This run uses the ASAP7 PDK with modified .lib files. The gates' delay, capacitance and power values were changed, so the results differ from those of the original ASAP7. The other PDK files (.lef, .gds, wire RC) are unchanged.

--- src/rtl/vga_pkg.sv ---
// Shared definitions for the VGA mode sequencer: mode codes, counter width
// and the sequencer FSM state type.
package vga_pkg;

  localparam int unsigned MODE_MENU     = 0;
  localparam int unsigned MODE_REACTION = 1;
  localparam int unsigned MODE_CHIMP    = 2;

  // Blank-frame counter width; BLANK_FRAMES is limited to 255 so it never wraps.
  localparam int unsigned COUNT_W = 8;

  typedef enum logic [1:0] {
    ST_STABLE   = 2'd0,
    ST_PENDING  = 2'd1,
    ST_BLANKING = 2'd2
  } state_e;

endpackage

--- src/rtl/mode_onehot_dec.sv ---
// Combinational mode-code to one-hot decoder; out-of-range codes give all-zero.
module mode_onehot_dec #(
  parameter int unsigned NUM_MODES = 3,
  parameter int unsigned MODE_W    = 2
) (
  input  logic [MODE_W-1:0]    code,
  output logic [NUM_MODES-1:0] onehot
);

  // One bit per legal code; at most one can match.
  always_comb begin
    onehot = '0;
    for (int unsigned i = 0; i < NUM_MODES; i++) begin
      if (code == MODE_W'(i)) onehot[i] = 1'b1;
    end
  end

endmodule

--- src/rtl/vga_mode_sequencer.sv ---
// VGA screen-enable sequencer: defers mode changes to a frame boundary and
// inserts BLANK_FRAMES full black frames between the old and new screen.
module vga_mode_sequencer
  import vga_pkg::*;
#(
  parameter int unsigned NUM_MODES    = 3,
  parameter int unsigned MODE_W       = 2,
  parameter int unsigned BLANK_FRAMES = 2,
  parameter int unsigned DEFAULT_MODE = MODE_MENU
) (
  input  logic                 clk,
  input  logic                 reset,
  input  logic [MODE_W-1:0]    iGameMode,
  input  logic                 iFrameStart,
  output logic [NUM_MODES-1:0] oEnable,
  output logic                 oBlank,
  output logic [MODE_W-1:0]    oActiveMode,
  output logic                 oSwitchDone
);

  localparam logic [MODE_W-1:0]    DEF_CODE   = MODE_W'(DEFAULT_MODE);
  localparam logic [NUM_MODES-1:0] DEF_ONEHOT = NUM_MODES'(1) << DEFAULT_MODE;
  localparam logic [COUNT_W-1:0]   LAST_CNT   = COUNT_W'(BLANK_FRAMES - 1);

  state_e               state_q,  state_d;
  logic [MODE_W-1:0]    target_q, target_d;
  logic [COUNT_W-1:0]   count_q,  count_d;
  logic [MODE_W-1:0]    active_q, active_d;
  logic [NUM_MODES-1:0] enable_q, enable_d;
  logic                 blank_q,  blank_d;
  logic                 done_q,   done_d;

  logic [NUM_MODES-1:0] target_onehot;
  logic                 mode_differs;
  logic                 last_frame;

  mode_onehot_dec #(
    .NUM_MODES (NUM_MODES),
    .MODE_W    (MODE_W)
  ) u_dec (
    .code   (target_q),
    .onehot (target_onehot)
  );

  assign mode_differs = (iGameMode != active_q);
  assign last_frame   = iFrameStart && (count_q == LAST_CNT);

  // State and output registers with synchronous reset to the default mode.
  always_ff @(posedge clk) begin
    if (reset) begin
      state_q  <= ST_STABLE;
      target_q <= DEF_CODE;
      count_q  <= '0;
      active_q <= DEF_CODE;
      enable_q <= DEF_ONEHOT;
      blank_q  <= 1'b0;
      done_q   <= 1'b0;
    end else begin
      state_q  <= state_d;
      target_q <= target_d;
      count_q  <= count_d;
      active_q <= active_d;
      enable_q <= enable_d;
      blank_q  <= blank_d;
      done_q   <= done_d;
    end
  end

  // Next-state: a cancel in PENDING beats a coincident frame pulse.
  always_comb begin
    state_d = state_q;
    unique case (state_q)
      ST_STABLE:   if (mode_differs) state_d = ST_PENDING;
      ST_PENDING: begin
        if (!mode_differs)    state_d = ST_STABLE;
        else if (iFrameStart) state_d = ST_BLANKING;
      end
      ST_BLANKING: if (last_frame) state_d = ST_STABLE;
      default:     state_d = ST_STABLE;
    endcase
  end

  // Next values of target, blank counter and the registered outputs.
  always_comb begin
    target_d = target_q;
    count_d  = count_q;
    active_d = active_q;
    enable_d = enable_q;
    blank_d  = blank_q;
    done_d   = 1'b0;
    unique case (state_q)
      ST_STABLE: if (mode_differs) target_d = iGameMode;
      ST_PENDING: begin
        target_d = iGameMode;
        if (mode_differs && iFrameStart) begin
          enable_d = '0;
          blank_d  = 1'b1;
          count_d  = '0;
        end
      end
      ST_BLANKING: begin
        target_d = iGameMode;
        if (last_frame) begin
          active_d = target_q;
          enable_d = target_onehot;
          blank_d  = (target_onehot == '0);
          done_d   = 1'b1;
          count_d  = '0;
        end else if (iFrameStart) begin
          count_d = count_q + COUNT_W'(1);
        end
      end
      default: ;
    endcase
  end

  assign oEnable     = enable_q;
  assign oBlank      = blank_q;
  assign oActiveMode = active_q;
  assign oSwitchDone = done_q;

endmodule
--- config.mk ---
export PLATFORM = asap7
export DESIGN_NAME = vga_mode_sequencer
export DESIGN_NICKNAME = d
export VERILOG_FILES = /design/src/rtl/vga_pkg.sv /design/src/rtl/mode_onehot_dec.sv /design/src/rtl/vga_mode_sequencer.sv
export SDC_FILE = /design/constraint.sdc
export NUM_CORES = 1
export LEC_CHECK = 0
export BUFFER_PORTS_ARGS = -buffer_cell BUFx2_ASAP7_75t_R
export CAP_MARGIN = 20
export CORE_UTILIZATION = 61
export CORNER = TC
export DETAILED_ROUTE_END_ITERATION = 10
export PLACE_DENSITY = 0.86
export SLEW_MARGIN = 40
export SYNTH_ARGS = -nofsm -noshare
export SYNTH_HDL_FRONTEND = slang
export SYNTH_SLANG_ARGS = --single-unit
export TC_NLDM_LIB_FILES = /design/modified/asap7sc7p5t_AO_RVT_TT_nldm_211120.lib /design/modified/asap7sc7p5t_INVBUF_RVT_TT_nldm_220122.lib /design/modified/asap7sc7p5t_OA_RVT_TT_nldm_211120.lib /design/modified/asap7sc7p5t_SIMPLE_RVT_TT_nldm_211120.lib /design/modified/asap7sc7p5t_SEQ_RVT_TT_nldm_220123.lib
--- constraint.sdc ---
# times in ps, capacitances in fF
create_clock -name clk -period 534 [get_ports clk]
set_clock_uncertainty 15 [all_clocks]
set_input_delay 106.8 -clock clk [delete_from_list [all_inputs] [get_ports clk]]
set_output_delay 106.8 -clock clk [all_outputs]
set_load 1 [all_outputs]
--- asap7_excerpts/config.mk ---
# From asap7/config.mk (excerpt)
# The design's config.mk overrides what is set with ?=.
export DONT_USE_CELLS          = *x1p*_ASAP7* *xp*_ASAP7*
export DONT_USE_CELLS          += SDF* ICG*
export MIN_ROUTING_LAYER       ?= M2
export MIN_CLK_ROUTING_LAYER   ?= M4
export MAX_ROUTING_LAYER       ?= M7
--- asap7_excerpts/tech.lef ---
# From asap7/lef/asap7_tech_1x_201209.lef (excerpt)
LAYER M1
  TYPE ROUTING ;
  DIRECTION VERTICAL ;
  PITCH 0.036 ;
  WIDTH 0.018 ;
END M1
LAYER M2
  TYPE ROUTING ;
  DIRECTION HORIZONTAL ;
  WIDTH 0.018 ;
  PITCH 0.045 0.036 ;
END M2
LAYER M3
  TYPE ROUTING ;
  DIRECTION VERTICAL ;
  PITCH 0.036 ;
  WIDTH 0.018 ;
END M3
LAYER M4
  TYPE ROUTING ;
  DIRECTION HORIZONTAL ;
  PITCH 0.048 ;
  WIDTH 0.024 ;
END M4
LAYER M5
  TYPE ROUTING ;
  DIRECTION VERTICAL ;
  PITCH 0.048 ;
  WIDTH 0.024 ;
END M5
LAYER M6
  TYPE ROUTING ;
  DIRECTION HORIZONTAL ;
  PITCH 0.064 ;
  WIDTH 0.032 ;
END M6
LAYER M7
  TYPE ROUTING ;
  DIRECTION VERTICAL ;
  PITCH 0.064 ;
  WIDTH 0.032 ;
  TYPE ROUTING ;
  DIRECTION VERTICAL ;
END M7
# From asap7/lef/asap7sc7p5t_28_R_1x_220121a.lef (excerpt)
SITE asap7sc7p5t
  CLASS CORE ;
  SIZE 0.054 BY 0.270 ;
END asap7sc7p5t
--- asap7_excerpts/setRC.tcl ---
# From asap7/setRC.tcl (excerpt)
# kohm/um and fF/um, for estimates until the routed wires are extracted.
set_layer_rc -layer M2 -resistance 4.62311E-02 -capacitance 1.84542E-01
set_layer_rc -layer M3 -resistance 3.63251E-02 -capacitance 1.53955E-01
set_layer_rc -layer M4 -resistance 2.03083E-02 -capacitance 1.89434E-01
set_layer_rc -layer M5 -resistance 1.93005E-02 -capacitance 1.71593E-01
set_layer_rc -layer M6 -resistance 1.18619E-02 -capacitance 1.76146E-01
set_layer_rc -layer M7 -resistance 1.25311E-02 -capacitance 1.47030E-01
set_wire_rc -signal -resistance 3.23151E-02 -capacitance 1.73323E-01
set_wire_rc -clock -resistance 5.13971E-02 -capacitance 1.44549E-01
--- asap7_excerpts/modified/cells.lib ---
/* Modified .lib (not the original ASAP7 values) */
/* An excerpt, not the whole library; the values are the modified ones that the flow read. It holds,
   for a selection of cell families, the type with the most instances after synthesis (run 1). It
   also covers part of the worst setup path after synthesis (run 1). Delay tables are given for some
   arcs of that path, cut to the rows and columns near its slews and loads. Of an arc's conditions,
   only those that set its delay on the path are kept. The other tables are samples, cut to their
   first index points. All files have the units and conditions of the first. Everything else is left
   out. */
/* /design/modified/asap7sc7p5t_AO_RVT_TT_nldm_211120.lib (modified) */
library (asap7sc7p5t_AO_RVT_TT_nldm_211120) {
  delay_model : table_lookup;
  capacitive_load_unit (1,ff);
  leakage_power_unit : "1pW";
  time_unit : "1ps";
  voltage_unit : "1V";
  input_threshold_pct_fall : 50;
  input_threshold_pct_rise : 50;
  nom_voltage : 0.7;
  output_threshold_pct_fall : 50;
  output_threshold_pct_rise : 50;
  slew_lower_threshold_pct_fall : 10;
  slew_lower_threshold_pct_rise : 10;
  slew_upper_threshold_pct_fall : 90;
  slew_upper_threshold_pct_rise : 90;
  lu_table_template (delay_template_7x7_x1) {
    variable_1 : input_net_transition;
    variable_2 : total_output_net_capacitance;
  }
  cell (AO21x1_ASAP7_75t_R) {
    area : 0.08748;
    leakage_power () {
      value : 201.413;
    }
    pin (Y) {
      direction : output;
      function : "(A1 * A2) + (B)";
      timing () {
        related_pin : "A1";
        timing_sense : positive_unate;
        timing_type : combinational;
        cell_rise (delay_template_7x7_x1) {
          index_1 ("5, 10");
          index_2 ("0.72, 1.44, 2.88");
          values ( \
            "15.3139, 18.3197, 23.7814", \
            "16.3315, 19.3358, 24.7925" \
          );
        }
      }
    }
    pin (A1) {
      direction : input;
      capacitance : 0.517103;
      rise_capacitance : 0.517103;
      fall_capacitance : 0.509155;
    }
    pin (A2) {
      direction : input;
      capacitance : 0.530119;
      rise_capacitance : 0.530119;
      fall_capacitance : 0.529737;
    }
    pin (B) {
      direction : input;
      capacitance : 0.530785;
      rise_capacitance : 0.524994;
      fall_capacitance : 0.530785;
    }
  }
}
/* /design/modified/asap7sc7p5t_INVBUF_RVT_TT_nldm_220122.lib (modified) */
library (asap7sc7p5t_INVBUF_RVT_TT_nldm_211120) {
  lu_table_template (delay_template_7x7_x1) {
    variable_1 : input_net_transition;
    variable_2 : total_output_net_capacitance;
  }
  power_lut_template (power_template_7x7_x1) {
    variable_1 : input_transition_time;
    variable_2 : total_output_net_capacitance;
  }
  cell (BUFx2_ASAP7_75t_R) {
    area : 0.0729;
    leakage_power () {
      value : 281.038;
    }
    pin (Y) {
      direction : output;
      function : "A";
    }
    pin (A) {
      direction : input;
      capacitance : 0.614421;
      rise_capacitance : 0.614421;
      fall_capacitance : 0.614364;
    }
  }
  cell (BUFx6f_ASAP7_75t_R) {
    area : 0.1458;
    pin (Y) {
      direction : output;
      function : "A";
      timing () {
        related_pin : "A";
        timing_sense : positive_unate;
        timing_type : combinational;
        cell_rise (delay_template_7x7_x1) {
          index_1 ("20, 40");
          index_2 ("2.88, 5.76, 11.52");
          values ( \
            "14.7941, 16.5992, 19.7798", \
            "18.5327, 20.393, 23.6087" \
          );
        }
      }
    }
    pin (A) {
      direction : input;
      capacitance : 1.3833;
      rise_capacitance : 1.38194;
      fall_capacitance : 1.3833;
    }
  }
  cell (INVx1_ASAP7_75t_R) {
    area : 0.04374;
    leakage_power () {
      value : 110.503;
    }
    pin (Y) {
      direction : output;
      function : "!A";
      timing () {
        related_pin : "A";
        timing_sense : negative_unate;
        timing_type : combinational;
        cell_rise (delay_template_7x7_x1) {
          index_1 ("5, 10, 20");
          index_2 ("0.72, 1.44, 2.88");
          values ( \
            "3.59172, 5.11745, 8.09926", \
            "4.52367, 6.04027, 9.00271", \
            "6.02846, 7.93967, 11.0056" \
          );
        }
      }
      internal_power () {
        related_pin : "A";
        rise_power (power_template_7x7_x1) {
          index_1 ("5, 10");
          index_2 ("0.72, 1.44, 2.88");
          values ( \
            "0.244368, 0.250762, 0.255081", \
            "0.233636, 0.239668, 0.241516" \
          );
        }
      }
    }
    pin (A) {
      direction : input;
      capacitance : 0.619928;
      rise_capacitance : 0.619928;
      fall_capacitance : 0.619647;
    }
  }
}
/* /design/modified/asap7sc7p5t_OA_RVT_TT_nldm_211120.lib (modified) */
library (asap7sc7p5t_OA_RVT_TT_nldm_211120) {
  lu_table_template (delay_template_7x7_x1) {
    variable_1 : input_net_transition;
    variable_2 : total_output_net_capacitance;
  }
  power_lut_template (power_template_7x7_x1) {
    variable_1 : input_transition_time;
    variable_2 : total_output_net_capacitance;
  }
  cell (OA211x2_ASAP7_75t_R) {
    area : 0.11664;
    leakage_power () {
      value : 193.304;
    }
    pin (Y) {
      direction : output;
      function : "(A1 * B * C) + (A2 * B * C)";
      timing () {
        related_pin : "A2";
        timing_sense : positive_unate;
        timing_type : combinational;
        cell_fall (delay_template_7x7_x1) {
          index_1 ("10, 20");
          index_2 ("1.44, 2.88");
          values ( \
            "32.5581, 36.4771", \
            "35.4356, 39.3502" \
          );
        }
      }
      timing () {
        related_pin : "B";
        timing_sense : positive_unate;
        timing_type : combinational;
        when : "(A1 * A2 * C)";
        cell_fall (delay_template_7x7_x1) {
          index_1 ("10, 20");
          index_2 ("1.44, 2.88, 5.76");
          values ( \
            "36.467, 40.4693, 46.7956", \
            "39.7344, 43.7174, 50.0866" \
          );
        }
      }
      internal_power () {
        related_pin : "C";
        when : "(!A1 * A2 * B)";
        rise_power (power_template_7x7_x1) {
          index_1 ("5, 10, 20");
          index_2 ("1.44, 2.88");
          values ( \
            "0.282799, 0.292088", \
            "0.279837, 0.289335", \
            "0.277727, 0.286497" \
          );
        }
      }
    }
    pin (A1) {
      direction : input;
      capacitance : 0.527139;
      rise_capacitance : 0.521773;
      fall_capacitance : 0.527139;
    }
    pin (A2) {
      direction : input;
      capacitance : 0.558261;
      rise_capacitance : 0.557983;
      fall_capacitance : 0.558261;
    }
    pin (B) {
      direction : input;
      capacitance : 0.425317;
      rise_capacitance : 0.425317;
      fall_capacitance : 0.418553;
    }
    pin (C) {
      direction : input;
      capacitance : 0.43681;
      rise_capacitance : 0.43681;
      fall_capacitance : 0.427524;
    }
  }
  cell (OAI21x1_ASAP7_75t_R) {
    area : 0.11664;
    pin (Y) {
      direction : output;
      function : "(!A1 * !A2) + (!B)";
      timing () {
        related_pin : "A2";
        timing_sense : negative_unate;
        timing_type : combinational;
        cell_fall (delay_template_7x7_x1) {
          index_1 ("10, 20");
          index_2 ("0.72, 1.44, 2.88");
          values ( \
            "9.05888, 11.1453, 15.255", \
            "11.0079, 13.3631, 17.6739" \
          );
        }
      }
    }
    pin (A1) {
      direction : input;
      capacitance : 1.20139;
      rise_capacitance : 1.20139;
      fall_capacitance : 1.18481;
    }
    pin (A2) {
      direction : input;
      capacitance : 1.0287;
      rise_capacitance : 1.0287;
      fall_capacitance : 1.02862;
    }
    pin (B) {
      direction : input;
      capacitance : 1.35075;
      rise_capacitance : 1.34843;
      fall_capacitance : 1.35075;
    }
  }
}
/* /design/modified/asap7sc7p5t_SIMPLE_RVT_TT_nldm_211120.lib (modified) */
library (asap7sc7p5t_SIMPLE_RVT_TT_nldm_211120) {
  lu_table_template (delay_template_7x7_x1) {
    variable_1 : input_net_transition;
    variable_2 : total_output_net_capacitance;
  }
  cell (AND2x2_ASAP7_75t_R) {
    area : 0.08748;
    leakage_power () {
      value : 260.628;
    }
    pin (Y) {
      direction : output;
      function : "(A * B)";
      timing () {
        related_pin : "A";
        timing_sense : positive_unate;
        timing_type : combinational;
        cell_rise (delay_template_7x7_x1) {
          index_1 ("5, 10, 20");
          index_2 ("1.44, 2.88, 5.76");
          values ( \
            "11.5767, 13.7115, 17.4204", \
            "12.2984, 14.4267, 18.1499", \
            "13.6737, 15.7984, 19.5121" \
          );
        }
      }
    }
    pin (A) {
      direction : input;
      capacitance : 0.44466;
      rise_capacitance : 0.44466;
      fall_capacitance : 0.432495;
    }
    pin (B) {
      direction : input;
      capacitance : 0.484216;
      rise_capacitance : 0.483943;
      fall_capacitance : 0.484216;
    }
  }
  cell (NAND2x1_ASAP7_75t_R) {
    area : 0.08748;
    leakage_power () {
      value : 199.806;
    }
    pin (Y) {
      direction : output;
      function : "(!A) + (!B)";
      timing () {
        related_pin : "A";
        timing_sense : negative_unate;
        timing_type : combinational;
        cell_rise (delay_template_7x7_x1) {
          index_1 ("5, 10");
          index_2 ("0.72, 1.44, 2.88");
          values ( \
            "8.09414, 10.4062, 14.9158", \
            "9.43215, 11.8201, 16.3146" \
          );
        }
      }
    }
    pin (A) {
      direction : input;
      capacitance : 1.0694;
      rise_capacitance : 1.0694;
      fall_capacitance : 1.03029;
    }
    pin (B) {
      direction : input;
      capacitance : 1.06956;
      rise_capacitance : 1.06795;
      fall_capacitance : 1.06956;
    }
  }
  cell (NOR2x1_ASAP7_75t_R) {
    area : 0.08748;
    leakage_power () {
      value : 166.587;
    }
    pin (Y) {
      direction : output;
      function : "(!A * !B)";
      timing () {
        related_pin : "A";
        timing_sense : negative_unate;
        timing_type : combinational;
        cell_rise (delay_template_7x7_x1) {
          index_1 ("5, 10");
          index_2 ("0.72, 1.44, 2.88");
          values ( \
            "5.50771, 7.17269, 10.4527", \
            "6.40001, 8.07812, 11.3752" \
          );
        }
      }
    }
    pin (A) {
      direction : input;
      capacitance : 0.971319;
      rise_capacitance : 0.934831;
      fall_capacitance : 0.971319;
    }
    pin (B) {
      direction : input;
      capacitance : 0.986665;
      rise_capacitance : 0.986665;
      fall_capacitance : 0.984269;
    }
  }
  cell (OR5x1_ASAP7_75t_R) {
    area : 0.11664;
    leakage_power () {
      value : 120.611;
    }
    pin (Y) {
      direction : output;
      function : "(A) + (B) + (C) + (D) + (E)";
      timing () {
        related_pin : "A";
        timing_sense : positive_unate;
        timing_type : combinational;
        cell_rise (delay_template_7x7_x1) {
          index_1 ("5, 10");
          index_2 ("0.72, 1.44, 2.88");
          values ( \
            "9.09772, 10.8779, 14.1473", \
            "10.0501, 11.8162, 15.076" \
          );
        }
      }
    }
    pin (A) {
      direction : input;
      capacitance : 0.547661;
      rise_capacitance : 0.547661;
      fall_capacitance : 0.546215;
    }
    pin (B) {
      direction : input;
      capacitance : 0.497847;
      rise_capacitance : 0.485645;
      fall_capacitance : 0.497847;
    }
    pin (C) {
      direction : input;
      capacitance : 0.496086;
      rise_capacitance : 0.483535;
      fall_capacitance : 0.496086;
    }
    pin (D) {
      direction : input;
      capacitance : 0.496754;
      rise_capacitance : 0.484463;
      fall_capacitance : 0.496754;
    }
    pin (E) {
      direction : input;
      capacitance : 0.536301;
      rise_capacitance : 0.52312;
      fall_capacitance : 0.536301;
    }
  }
  cell (XNOR2x1_ASAP7_75t_R) {
    area : 0.17496;
    leakage_power () {
      value : 383.374;
    }
    pin (Y) {
      direction : output;
      function : "(A * B) + (!A * !B)";
      timing () {
        related_pin : "B";
        timing_sense : positive_unate;
        timing_type : combinational;
        when : "A";
        cell_fall (delay_template_7x7_x1) {
          index_1 ("5, 10, 20");
          index_2 ("1.44, 2.88");
          values ( \
            "11.2862, 13.8227", \
            "12.3102, 14.8517", \
            "14.3187, 16.8534" \
          );
        }
      }
    }
    pin (A) {
      direction : input;
      capacitance : 1.48917;
      rise_capacitance : 1.45663;
      fall_capacitance : 1.48917;
    }
    pin (B) {
      direction : input;
      capacitance : 1.48602;
      rise_capacitance : 1.47533;
      fall_capacitance : 1.48602;
    }
  }
}
/* /design/modified/asap7sc7p5t_SEQ_RVT_TT_nldm_220123.lib (modified) */
library (asap7sc7p5t_SEQ_RVT_TT_nldm_220123) {
  lu_table_template (delay_template_7x7) {
    variable_1 : input_net_transition;
    variable_2 : total_output_net_capacitance;
  }
  power_lut_template (passive_power_template_7x1) {
    variable_1 : input_transition_time;
  }
  cell (DFFHQNx1_ASAP7_75t_R) {
    area : 0.2916;
    leakage_power () {
      value : 261.9;
    }
    pin (QN) {
      direction : output;
      function : "IQN";
      timing () {
        related_pin : "CLK";
        timing_sense : non_unate;
        timing_type : rising_edge;
        cell_rise (delay_template_7x7) {
          index_1 ("5, 10");
          index_2 ("0.72, 1.44");
          values ( \
            "24.3805, 26.9144", \
            "25.2779, 27.8146" \
          );
        }
      }
    }
    pin (CLK) {
      direction : input;
      capacitance : 0.427262;
      rise_capacitance : 0.42702;
      fall_capacitance : 0.427262;
      internal_power () {
        when : "(!D * !QN)";
        fall_power (passive_power_template_7x1) {
          index_1 ("5, 10");
          values ( \
            "0.688604, 0.684486" \
          );
        }
      }
    }
    pin (D) {
      direction : input;
      capacitance : 0.50294;
      rise_capacitance : 0.50294;
      fall_capacitance : 0.500135;
    }
    ff (IQN,IQNN) {
      clocked_on : "CLK";
      next_state : "!D";
    }
  }
}
The following results are with the modified .lib, not the original.
After elaboration in Yosys (flattened, before gate mapping)
Cells that the tools add are included.
Cells by class
  bitwise operators: 1
  mux-type cells: 21
  $lt $le $gt $ge: 0
  reduce and logical (&&, ||, !) cells: 14
  shifts and indexed selects: 0
  eq/ne operators: 11
  $add $sub $neg: 1
  multiply operators: 0
  div/mod/pow operators: 0
Operators with widths (number)
  $mux W8: 3
  $pmux W8 S2: 1
  $mux W2: 5
  $reduce_and A3 Y1: 3
  $add A8 B1 Y8 const B: 1
  $eq A8 B1 Y1 const B: 1
  $mux W1: 6
  $mux W3: 2
  $ne A2 B2 Y1 const B: 3
  $ne A3 B3 Y1 const B: 2
  $pmux W2 S3: 1
  $pmux W3 S2: 1
  $eq A2 B1 Y1 const B: 2
  $eq A2 B2 Y1 const B: 2
  $logic_not A2 Y1: 2
  $pmux W2 S2: 1
  $reduce_and A2 Y1: 2
  $reduce_bool A2 Y1: 2
  $reduce_or A2 Y1: 2
  $logic_not A3 Y1: 1
  $logic_and A1 B1 Y1: 2
  $ne A2 B2 Y1: 1
  $pmux W1 S2: 1
  $not A1 Y1: 1
Word-level totals
  memory bits (read-only): 0
  register bits: 19
  input port bits: 5
  bits in writable memories: 0
  memories kept: 0
  bits in latches: 0
  logic and storage cells: 55
  output and inout bits: 7

Depth between registers and ports, before layout
Gate-level depths: netlist (run 1).
  word-level depth: 5
  mapped depth: 6
  gate-level depth less buffers: 5

Hierarchy
Synthesis (run 1) repeated with hierarchy kept, for this count alone.
Unflattened totals
  cells, all modules: 113
  area, all modules: 14.070 µm²
By module, submodules not included
  vga_mode_sequencer: seq. area each 5.540 µm², cells each 109, instances 1, area each 13.691 µm²
  mode_onehot_dec: seq. area each 0.000 µm², cells each 4, instances 1, area each 0.379 µm²

Worst setup path before layout (run 1)
OpenSTA, ideal clock, no wires.
  kind: input to register
  start point: in iGameMode[1]
  end point: reg count_q[5]
  data required time: 515.5 ps
  arrival: 234.8 ps
  slack: 280.7 ps
  buffers on the path: 1
  setup time: 3.5 ps
  stages on the path: 6
  path through: XNOR2x1 > OA211x2 > OAI21x1 > BUFx6f > OAI21x1 > OA211x2
On the way
  word-level cells in the longest chain between the ends: 4
RTL lines
  start: declaration: line vga_mode_sequencer.sv:13  | input logic [MODE_W-1:0] iGameMode,
  $ne A2 B2 Y1: line vga_mode_sequencer.sv:45  | assign mode_differs = (iGameMode != active_q);
  $logic_and A1 B1 Y1: line vga_mode_sequencer.sv:95  | if (mode_differs && iFrameStart) begin
  $ne A2 B2 Y1 (no source line)
  $reduce_and A3 Y1 (no source line)
  end signal: assignment: line vga_mode_sequencer.sv:61  | count_q <= count_d;
  end: declaration: line vga_mode_sequencer.sv:27  | logic [COUNT_W-1:0] count_q, count_d;
Every way passes these cells.
A chain may end at the register's enable or synchronous reset.

Worst setup path in the final report (run 1)
  start point: in iGameMode[1]
  end point: reg count_q[3]
Same word-level chain as after synthesis.

Use of the excerpt's cells after synthesis (run 1)
Cells by type
  DFFHQNx1: number 19, area 5.540 µm²
  INVx1: number 17, area 0.744 µm²
  OA211x2: number 12, area 1.400 µm²
  OAI21x1: number 7, area 0.816 µm²
  AND2x2: number 6, area 0.525 µm²
  AO21x1: number 6, area 0.525 µm²
  NAND2x1: number 4, area 0.350 µm²
  NOR2x1: number 3, area 0.262 µm²
  XNOR2x1: number 2, area 0.350 µm²
  OR5x1: number 2, area 0.233 µm²
  BUFx2: number 2, area 0.146 µm²
  BUFx6f: number 1, area 0.146 µm²
  other types (14): number 25, area 2.843 µm²
  total: number 106, area 13.880 µm²

Slew, load and delay along the worst setup path after synthesis (run 1)
OpenSTA, ideal clock, no wires.
Start of the path
  kind: input to register
  input arrival: 106.8 ps
Arcs
  XNOR2x1: timing arc B->Y, transitions fall->fall, input transition 0.0 ps, load capacitance 1.79 fF, cell delay 10.9 ps
  OA211x2: timing arc A2->Y, transitions fall->fall, input transition 10.3 ps, load capacitance 2.12 fF, cell delay 34.5 ps
  OAI21x1: timing arc A2->Y, transitions fall->rise, input transition 17.7 ps, load capacitance 2.41 fF, cell delay 20.2 ps
  BUFx6f: timing arc A->Y, transitions rise->rise, input transition 28.8 ps, load capacitance 7.54 fF, cell delay 19.3 ps
  OAI21x1: timing arc A2->Y, transitions rise->fall, input transition 11.9 ps, load capacitance 0.42 fF, cell delay 8.5 ps
  OA211x2: timing arc B->Y, transitions fall->fall, input transition 12.4 ps, load capacitance 0.50 fF, cell delay 34.6 ps
At the end point
  arrival: 234.8 ps
  data required time: 515.5 ps
  slack: 280.7 ps

The following results are with the modified .lib, not the original.
==> results.ini, run 1 <==
[run_status]
status=finished, final reports clean

[die]
coreArea_sq_um=21.56
boundaryPins=12
dieHeight_um=6.770
num_rows=17
die_w_um=6.770
initial_core_util=0.6437
die_area_sq_um=45.83

[job]
maxCapViolations=0

[yosys]
synthDistinctLibCells=26
ys_warn_count=1
yosysSeqAreaShare=0.3992
syn_inst=106
syn_area_per_cell_sq_um=0.1309
syn-cell-area_sq_um=13.88
synth_fp_nets=111
ys_ff_latch=19

[cts]
cts.sinks=19
cts_tree=built
ctsResizeCount=0
postCtsSetupRepairBufs=0
cts_buffers=3
htreeDepth=1
clk_pin_slew_ps=24
cts_hold_buf=0
clk_latency_ps=34
clk_path_buf_depth=2
clockRootBuffer=BUFx2

[drt]
drtIter0Drc=27
wl_per_cell_um=1.461
num_vias=1002
routed_wl_um=222
antenna_left=0
via_per_inst=6.592
drc=0
dr.pass1.iters=3

[timing]
grt_setup_unrepaired=no
fmax_mhz=3807
setup_violations=0
worstMarginPinSlew_ps=92.73
final_hold_viol_count=0
final_max_slew_viol_count=0
finalCritPeriodShare=0.4919
finalCriticalPeriod_ps=262.7
tns_ps=0
relSlewSlack=0.7102

[global_route]
overflow=0
grt_pass1_wl_um=381
grt_pass1_vias=939
grt_max_degree=14
groute.usage.overall=0.06718

[layout]
fin_area_sq_um=15.66
post-route-util=0.7262
multiInputGateArea_sq_um=7.305
register_area_sq_um=5.540
fin_cells=152
fillers=110
layout_commonest_cell=DFFHQNx1
final_nets=124
final_cell_mix=DFFHQNx1 (19), INVx1 (17), BUFx2 (14)
diodes=0
drive_above_1_share=0.3475
area_growth_pct=12.82

[pwr]
peakVddDrop_v=0.001859
p_per_area_mw_per_mm2=5367
p_leak_nw=20.59

[placed_design]
post_dp_cell_area_sq_um=15.38
hpwl_um=171.1
portBuffers=11
gp_congestion=0.4802
dp_cells=148

[setup_path]
worstPathRequired_ps=549
setup.worst_path.class=in2reg
r2r_slack_ps=326
endpoint_kind=flip-flop
arrival_ps=278
path_max_fanout=11
start_kind=input port

[hold_path]
hold_path_class=reg2reg

-- worst max-delay path, cell delays in order --
cell	delay, ps
BUFx2	14
XNOR2x1	14
OA211x2	36
OAI21x1	48
OAI21x1	19
OA211x2	38
-- area by class of cell --
type	instances	area share
clock buffer	3	0.01397
clock inverter	1	0.003724
inverter	17	0.04749
multi-input combinational	67	0.4665
sequential	19	0.3538
tap	34	0.06331
timing repair buffer	11	0.05121
-- report_power, final --
| part | switching [mW] | internal [mW] | leakage (nW) |
|---|---|---|---|
| Sequential | 0.00108 | 0.0519 | 4.77 |
| Clock | 0.0125 | 0.00782 | 0.532 |
| Combinational | 0.00531 | 0.00538 | 15.3 |
| Total | 0.0189 | 0.0651 | 20.6 |
-- final timing paths --
| check | startpoint | to | cells after the start |
|---|---|---|---|
| min | count_q[1]$_SDFFE_PP0P_ | oSwitchDone$_SDFF_PP0_ | 1 |
| max | iGameMode[1] | count_q[3]$_SDFFE_PP0P_ | 6 |
| min reg2reg | count_q[1]$_SDFFE_PP0P_ | oSwitchDone$_SDFF_PP0_ | 1 |
| max reg2reg | oActiveMode[1]$_SDFFE_PP0P_ | count_q[3]$_SDFFE_PP0P_ | 5 |
-- stage by stage --
stage	total power [mW]	hold WS [ps]	setup WS (ps)
global placement	0.06550	25.24	245.7
detailed placement	0.06576	25.92	240.0
finish	0.08405	25.66	271.3
floorplan	0.06412	22.68	280.7
CTS	0.08416	25.57	273.8
global route	0.08610	26.30	269.6
-- routing by layer --
layer / vias up / wire length, um / track usage
M1: 400 / - / -
M2: 539 / 85 / 0.1532
M3: 53 / 106 / 0.1231
M4: 10 / 22 / 0.02406
M5: 0 / 9 / 0.03054
M6: 0 / 0 / 0
M7: - / 0 / 0
-- Yosys cell counts --
library cell | count | area, sq um
DFFHQNx1 | 19 | 5.540
INVx1 | 17 | 0.7436
OA211x2 | 12 | 1.400
OAI21x1 | 7 | 0.8165
AND2x2 | 6 | 0.5249
AO21x1 | 6 | 0.5249
AND4x1 | 4 | 0.4082
NAND2x1 | 4 | 0.3499
AND3x1 | 3 | 0.2624
AND5x1 | 3 | 0.3499
NOR2x1 | 3 | 0.2624
OA21x2 | 3 | 0.3062
BUFx2 | 2 | 0.1458
OR2x2 | 2 | 0.1750
OR3x1 | 2 | 0.1750
OR5x1 | 2 | 0.2333
XNOR2x1 | 2 | 0.3499
AO211x2 | 1 | 0.2333
AO221x1 | 1 | 0.1458
AO22x1 | 1 | 0.1312
AOI21x1 | 1 | 0.1166
BUFx6f | 1 | 0.1458
NOR3x1 | 1 | 0.1604
OR4x1 | 1 | 0.1021
OR4x2 | 1 | 0.1166
XNOR2x2 | 1 | 0.1604
-- registers in the layout (all words and copies together), names as in the netlist --
name         count
count_q          8
oEnable          3
oActiveMode      2
state_q          2
target_q         2
oBlank           1
oSwitchDone      1
-- logic make-up (layout without fill, tap and decap cells) --
kind of cell           Yosys count  count (layout)  share of synthesized area
AND/OR/NAND/NOR                 32              32                     0.2248
flip-flops                      19              19                     0.3992
buffers and inverters           20              32                    0.07458
XOR/XNOR                         3               3                    0.03676
AO/OA/AOI/OAI                   32              32                     0.2647
(Power assumes the default switching activity.)
==> run 2, diff against run 1 <==
Settings changed: ABC_AREA set to 1, CORE_UTILIZATION 61 to 59, PLACE_DENSITY 0.86 to 0.82.
Clock period 534 ps to 265 ps, I/O delays scaled along.
The following results are with the modified .lib, not the original.
==> results.ini, run 2 <==
[pwr]
p_leak_nw=28.39
p_per_area_mw_per_mm2=8996
peakVddDrop_v=0.007769
finalPower_mw=0.1884

[setup_path]
crit_family=flip-flops
start_kind=flip-flop
slowest_stage=DFFHQNx1
critical_path_buf_inv_count=2
arrival_ps=87
r2r_slack_ps=110
setup.worst_path.class=reg2out
cp.depth=2
crit_end=oActiveMode[0]
cp_cell_sequence=INVx1 > BUFx2
rr_endpoint=count_q[2]$_SDFFE_PP0P_
critPathMaxStageDelay_ps=32
path_max_fanout=2
endpoint_kind=primary output
worstPathRequired_ps=197
cp-startpoint=oActiveMode[0]$_SDFFE_PP0P_
reg2reg_depth=8
rr_startpoint=state_q[1]$_SDFFE_PP0P_

[yosys]
ys_ff_latch=19
ys_warn_count=1
ys.flop_type=DFFHQNx1
synthArstFlopShare=0
syn_area_per_cell_sq_um=0.1296
yosysSeqAreaShare=0.2870
synth_area_leaders=DFFHQNx1 (29%), NOR3x1 (19%), NOR2x1 (13%)
yosysTopAreaCellShare=0.2870
synth_top_area_cell=DFFHQNx1
syn-cell-area_sq_um=19.30
synthDistinctLibCells=21
syn_inst=149
synth.most_common_cell=NOR2x1
synth.top_cells.by_count=NOR2x1 (29), INVx1 (25), NOR3x1 (23)
synth_fp_nets=154

[drt]
drtIter0Drc=32
num_vias=1108
m2Wirelength_um=98
via_per_inst=5.540
routed_wl_um=274
wl_per_cell_um=1.370
dr_wl_m4_um=12
m3_wirelength_um=156
dr.pass1.iters=2
drc=0
antenna_left=0

[timing]
grt_setup_unrepaired=no
finalCritPeriodShare=0.5863
final_hold_viol_count=0
finalCriticalPeriod_ps=155.4
final_max_slew_viol_count=0
tns_ps=0
relSlewSlack=0.7698
fmax_mhz=6436
worstMarginPinSlew_ps=73.66
setup_violations=0

[die]
num_rows=20
boundaryPins=12
initial_core_util=0.6305
die_w_um=7.720
coreArea_sq_um=30.62
dieHeight_um=7.720
die_area_sq_um=59.60

[cts]
cts.sinks=19
cts_buffers=3
clk_path_buf_depth=2
htreeDepth=1
cts_hold_buf=0
cts_tree=built
clk_latency_ps=34
postCtsSetupRepairBufs=0
clockRootBuffer=BUFx2
ctsResizeCount=0
clk_pin_slew_ps=22

[layout]
multiInputGateArea_sq_um=11.93
fillers=145
regMostFlops=count_q
area_growth_pct=8.459
largest_reg_flops=8
layout_commonest_cell=NOR2x1
register_area_sq_um=5.540
final_cell_mix=NOR2x1 (29), INVx1 (25), NOR3x1 (23)
final_nets=166
diodes=0
drive_above_1_share=0.2438

[global_route]
overflow=0
grt_max_degree=15
grt_pass1_wl_um=481
grt_pass1_vias=1109
groute.usage.overall=0.06392

[placed_design]
hpwl_um=229.6
gp_congestion=0.4918
portBuffers=11

[job]
maxCapViolations=0

[run_status]
status=finished, final reports clean

[hold_path]
hold_path_class=in2reg

==> run 2: cell count changes in the layout (fill, tap and decap cells not counted), sizes merged, moves of 3 or more <==
cell   delta
AND3      +7
OA211    -12
NOR2     +37
AO21      -5
AND5      -3
INV       +9
NOR3     +24
OAI21     -7
==> run 2: stage by stage <==
step | cell area [sq um] | worst slack (ps) | util | instances | hold slack (ps)
final | 20.94 | 109.6 | 0.6838 | 200 | 21.80
after global routing | 20.94 | 103.8 | 0.6838 | 200 | 20.29
after CTS | 20.94 | 108.4 | 0.6838 | 200 | 21.40
after detailed placement | 20.65 | 76.05 | 0.6743 | 196 | 22.25
after global placement | 20.65 | 79.65 | 0.6743 | 196 | 22.07
after floorplan | 19.30 | 104.4 | - | 149 | 19.65
==> run 2: worst register-to-register path: stages, from the launching register on <==
cell and delay (ps):
DFFHQNx1 38, INVx2 8, NOR2x1 6, INVx1 8, NOR3x2 17, NOR2x2 26, AND2x2 21, NOR2x1 6
NOR2x1 5
==> run 2: cells by family (layout without fill, tap and decap cells) <==
family	Yosys count	in the layout	synth area share
AOI/OAI and AO/OA	4	4	0.02417
xor gates and xnor gates	4	4	0.03474
buffers and inverters	31	42	0.09517
DFF	19	19	0.2870
and+or+nand+nor	91	91	0.5589
==> run 2: worst min path at each step <==
stage	start	slack [ps]	depth (start not counted)	endpoint
2_1_floorplan	count_q[6]$_SDFFE_PP0P_	20	3	count_q[6]$_SDFFE_PP0P_
3_3_place_gp	count_q[6]$_SDFFE_PP0P_	22	3	count_q[6]$_SDFFE_PP0P_
3_5_place_dp	count_q[6]$_SDFFE_PP0P_	22	3	count_q[6]$_SDFFE_PP0P_
4_1_cts	iGameMode[1]	21	3	target_q[1]$_SDFFE_PP0P_
5_1_grt	iGameMode[1]	20	3	target_q[1]$_SDFFE_PP0P_
6_report	iGameMode[1]	22	3	target_q[1]$_SDFFE_PP0P_
==> run 2: final cells by class <==
| cell class | instances | area share |
|---|---|---|
| inverter | 27 | 0.05780 |
| tap | 40 | 0.05571 |
| timing repair buffer | 11 | 0.03830 |
| sequential | 19 | 0.2646 |
| clock buffer | 4 | 0.01393 |
| multi-input combinational | 99 | 0.5696 |
==> run 2: where the power goes <==
part	internal (mW)	leakage, nW	switching (mW)
clock	0.0183	0.562	0.0248
sequential	0.106	4.78	0.00284
combinational	0.0173	23.0	0.0191
total	0.142	28.4	0.0468
==> run 2: layer usage <==
layer | share of wire | track usage
M5 | 0.026 | 0.01216
M6 | 0 | 0
M7 | 0 | 0
M2 | 0.36 | 0.1184
M4 | 0.044 | 0.02523
M3 | 0.57 | 0.1512
==> run 3, diff against run 2 <==
Settings changed: CORE_UTILIZATION 59 to 53, PLACE_DENSITY 0.82 to 0.78.
Clock period 265 ps to 140 ps, I/O delays scaled along.
The following results are with the modified .lib, not the original.
==> results.ini, run 3 (synthesis results as in run 2) <==
[run_status]
status=finished, final reports clean

[timing]
fin_hold_ws_ps=7.648
relSlewSlack=0.8830
fmax_mhz=7333
setup_violations=0
final_hold_viol_count=0
final_max_slew_viol_count=0
finalCriticalPeriod_ps=136.4
finalCritPeriodShare=0.9740
worstMarginPinSlew_ps=37.44

[layout]
final_cell_mix=NOR2x1 (28), INVx1 (25), NOR3x1 (23)
fin_cells=220
layout_commonest_cell=NOR2x1
regMostFlops=count_q
drive_above_1_share=0.3295
final_nets=182
area_growth_pct=17.37
fillers=174
largest_reg_flops=8
diodes=0

[global_route]
grt_pass1_vias=1174
grt_pass1_wl_um=495
grt_max_degree=12
overflow=0
groute.usage.overall=0.05771

[die]
die_w_um=8.035
num_rows=22
dieHeight_um=8.035
boundaryPins=12
initial_core_util=0.5422
die_area_sq_um=64.56
coreArea_sq_um=35.60

[placed_design]
gp_congestion=0.4684
hpwl_um=229.6
dp_cells=211
portBuffers=11

[drt]
dr.pass1.iters=2
wl_per_cell_um=1.259
drtIter0Drc=15
antenna_left=0
routed_wl_um=277
drc=0
num_vias=1162
via_per_inst=5.282

[cts]
cts_tree=built
clk_pin_slew_ps=24
clockRootBuffer=BUFx2
htreeDepth=1
cts.sinks=19
clk_path_buf_depth=2
cts_buffers=3
clk_latency_ps=34

[pwr]
peakVddDrop_v=0.004850
p_leak_nw=34.26
finalPower_mw=0.3671
p_per_area_mw_per_mm2=16200

[setup_path]
start_kind=flip-flop
arrival_ps=148
endpoint_kind=flip-flop
r2r_slack_ps=4
worstPathRequired_ps=152
path_max_fanout=6
setup.worst_path.class=reg2reg

[job]
maxCapViolations=0

[hold_path]
hold_path_class=in2reg

-- run 3: final timing paths --
check / startpoint / to / cells past startpoint
max reg2reg: oActiveMode[0]$_SDFFE_PP0P_ / count_q[6]$_SDFFE_PP0P_ / 8
max: oActiveMode[0]$_SDFFE_PP0P_ / count_q[6]$_SDFFE_PP0P_ / 8
min reg2reg: oEnable[1]$_SDFFE_PP0P_ / oEnable[1]$_SDFFE_PP0P_ / 3
min: iGameMode[1] / target_q[1]$_SDFFE_PP0P_ / 4
-- run 3: layer usage --
layer  up-vias  part of all wire  wire (um)  GRT usage
M7           -                 0          0          0
M6           0                 0          0          0
M5           0             0.029          8    0.01718
M4          12             0.040         11    0.01196
M3          34              0.54        150     0.1276
M2         604              0.38        106     0.1219
M1         512                 -          -          -
-- run 3: where the power goes --
part | total (mW) | internal [mW] | switching (mW)
Combinational | 0.0838 | 0.0442 | 0.0396
Sequential | 0.205 | 0.200 | 0.00481
Clock | 0.0780 | 0.0298 | 0.0482
Total | 0.367 | 0.275 | 0.0926
-- run 3: critical path: stages (launching register included) --
cell and delay [ps]:
DFFHQNx1 32, XNOR2x1 15, NOR2x2 9, NOR3x2 8, NOR2x2 10, BUFx6f 17
NOR2x2 8, NOR2x1 6, NOR3x1 6
-- run 3: cell type report --
class | count | area [sq um] | share of cell area
repair buffers | 27 | 2.333 | 0.1030
clock buffers | 3 | 0.2187 | 0.009653
flip-flops and latches | 19 | 5.555 | 0.2452
well taps | 44 | 1.283 | 0.05663
clock inverters | 1 | 0.05832 | 0.002574
multi-input cells | 99 | 12.00 | 0.5296
inverters | 27 | 1.210 | 0.05341
-- run 3: stage by stage --
stage	instance area [sq um]	utilization	setup slack (ps)	TNS (ps)
floorplan	19.30	-	0.1446	0
global placement	21.78	0.6118	-9.424	-76.92
detailed placement	21.78	0.6118	-10.67	-98.92
CTS	22.19	0.6233	1.642	0
global route	22.66	0.6364	-0.1335	-0.1477
finish	22.66	0.6364	3.634	0
-- run 3: repair_timing --
action / 4_1_cts / 5_1_grt
setup endpoints to repair: 1 / 9
resized for setup: 1 / 3
pin swaps: 0 / 1
hold endpoints to repair: 1 / 0
hold buffers: 1 / 0
setup buffers: 0 / 4
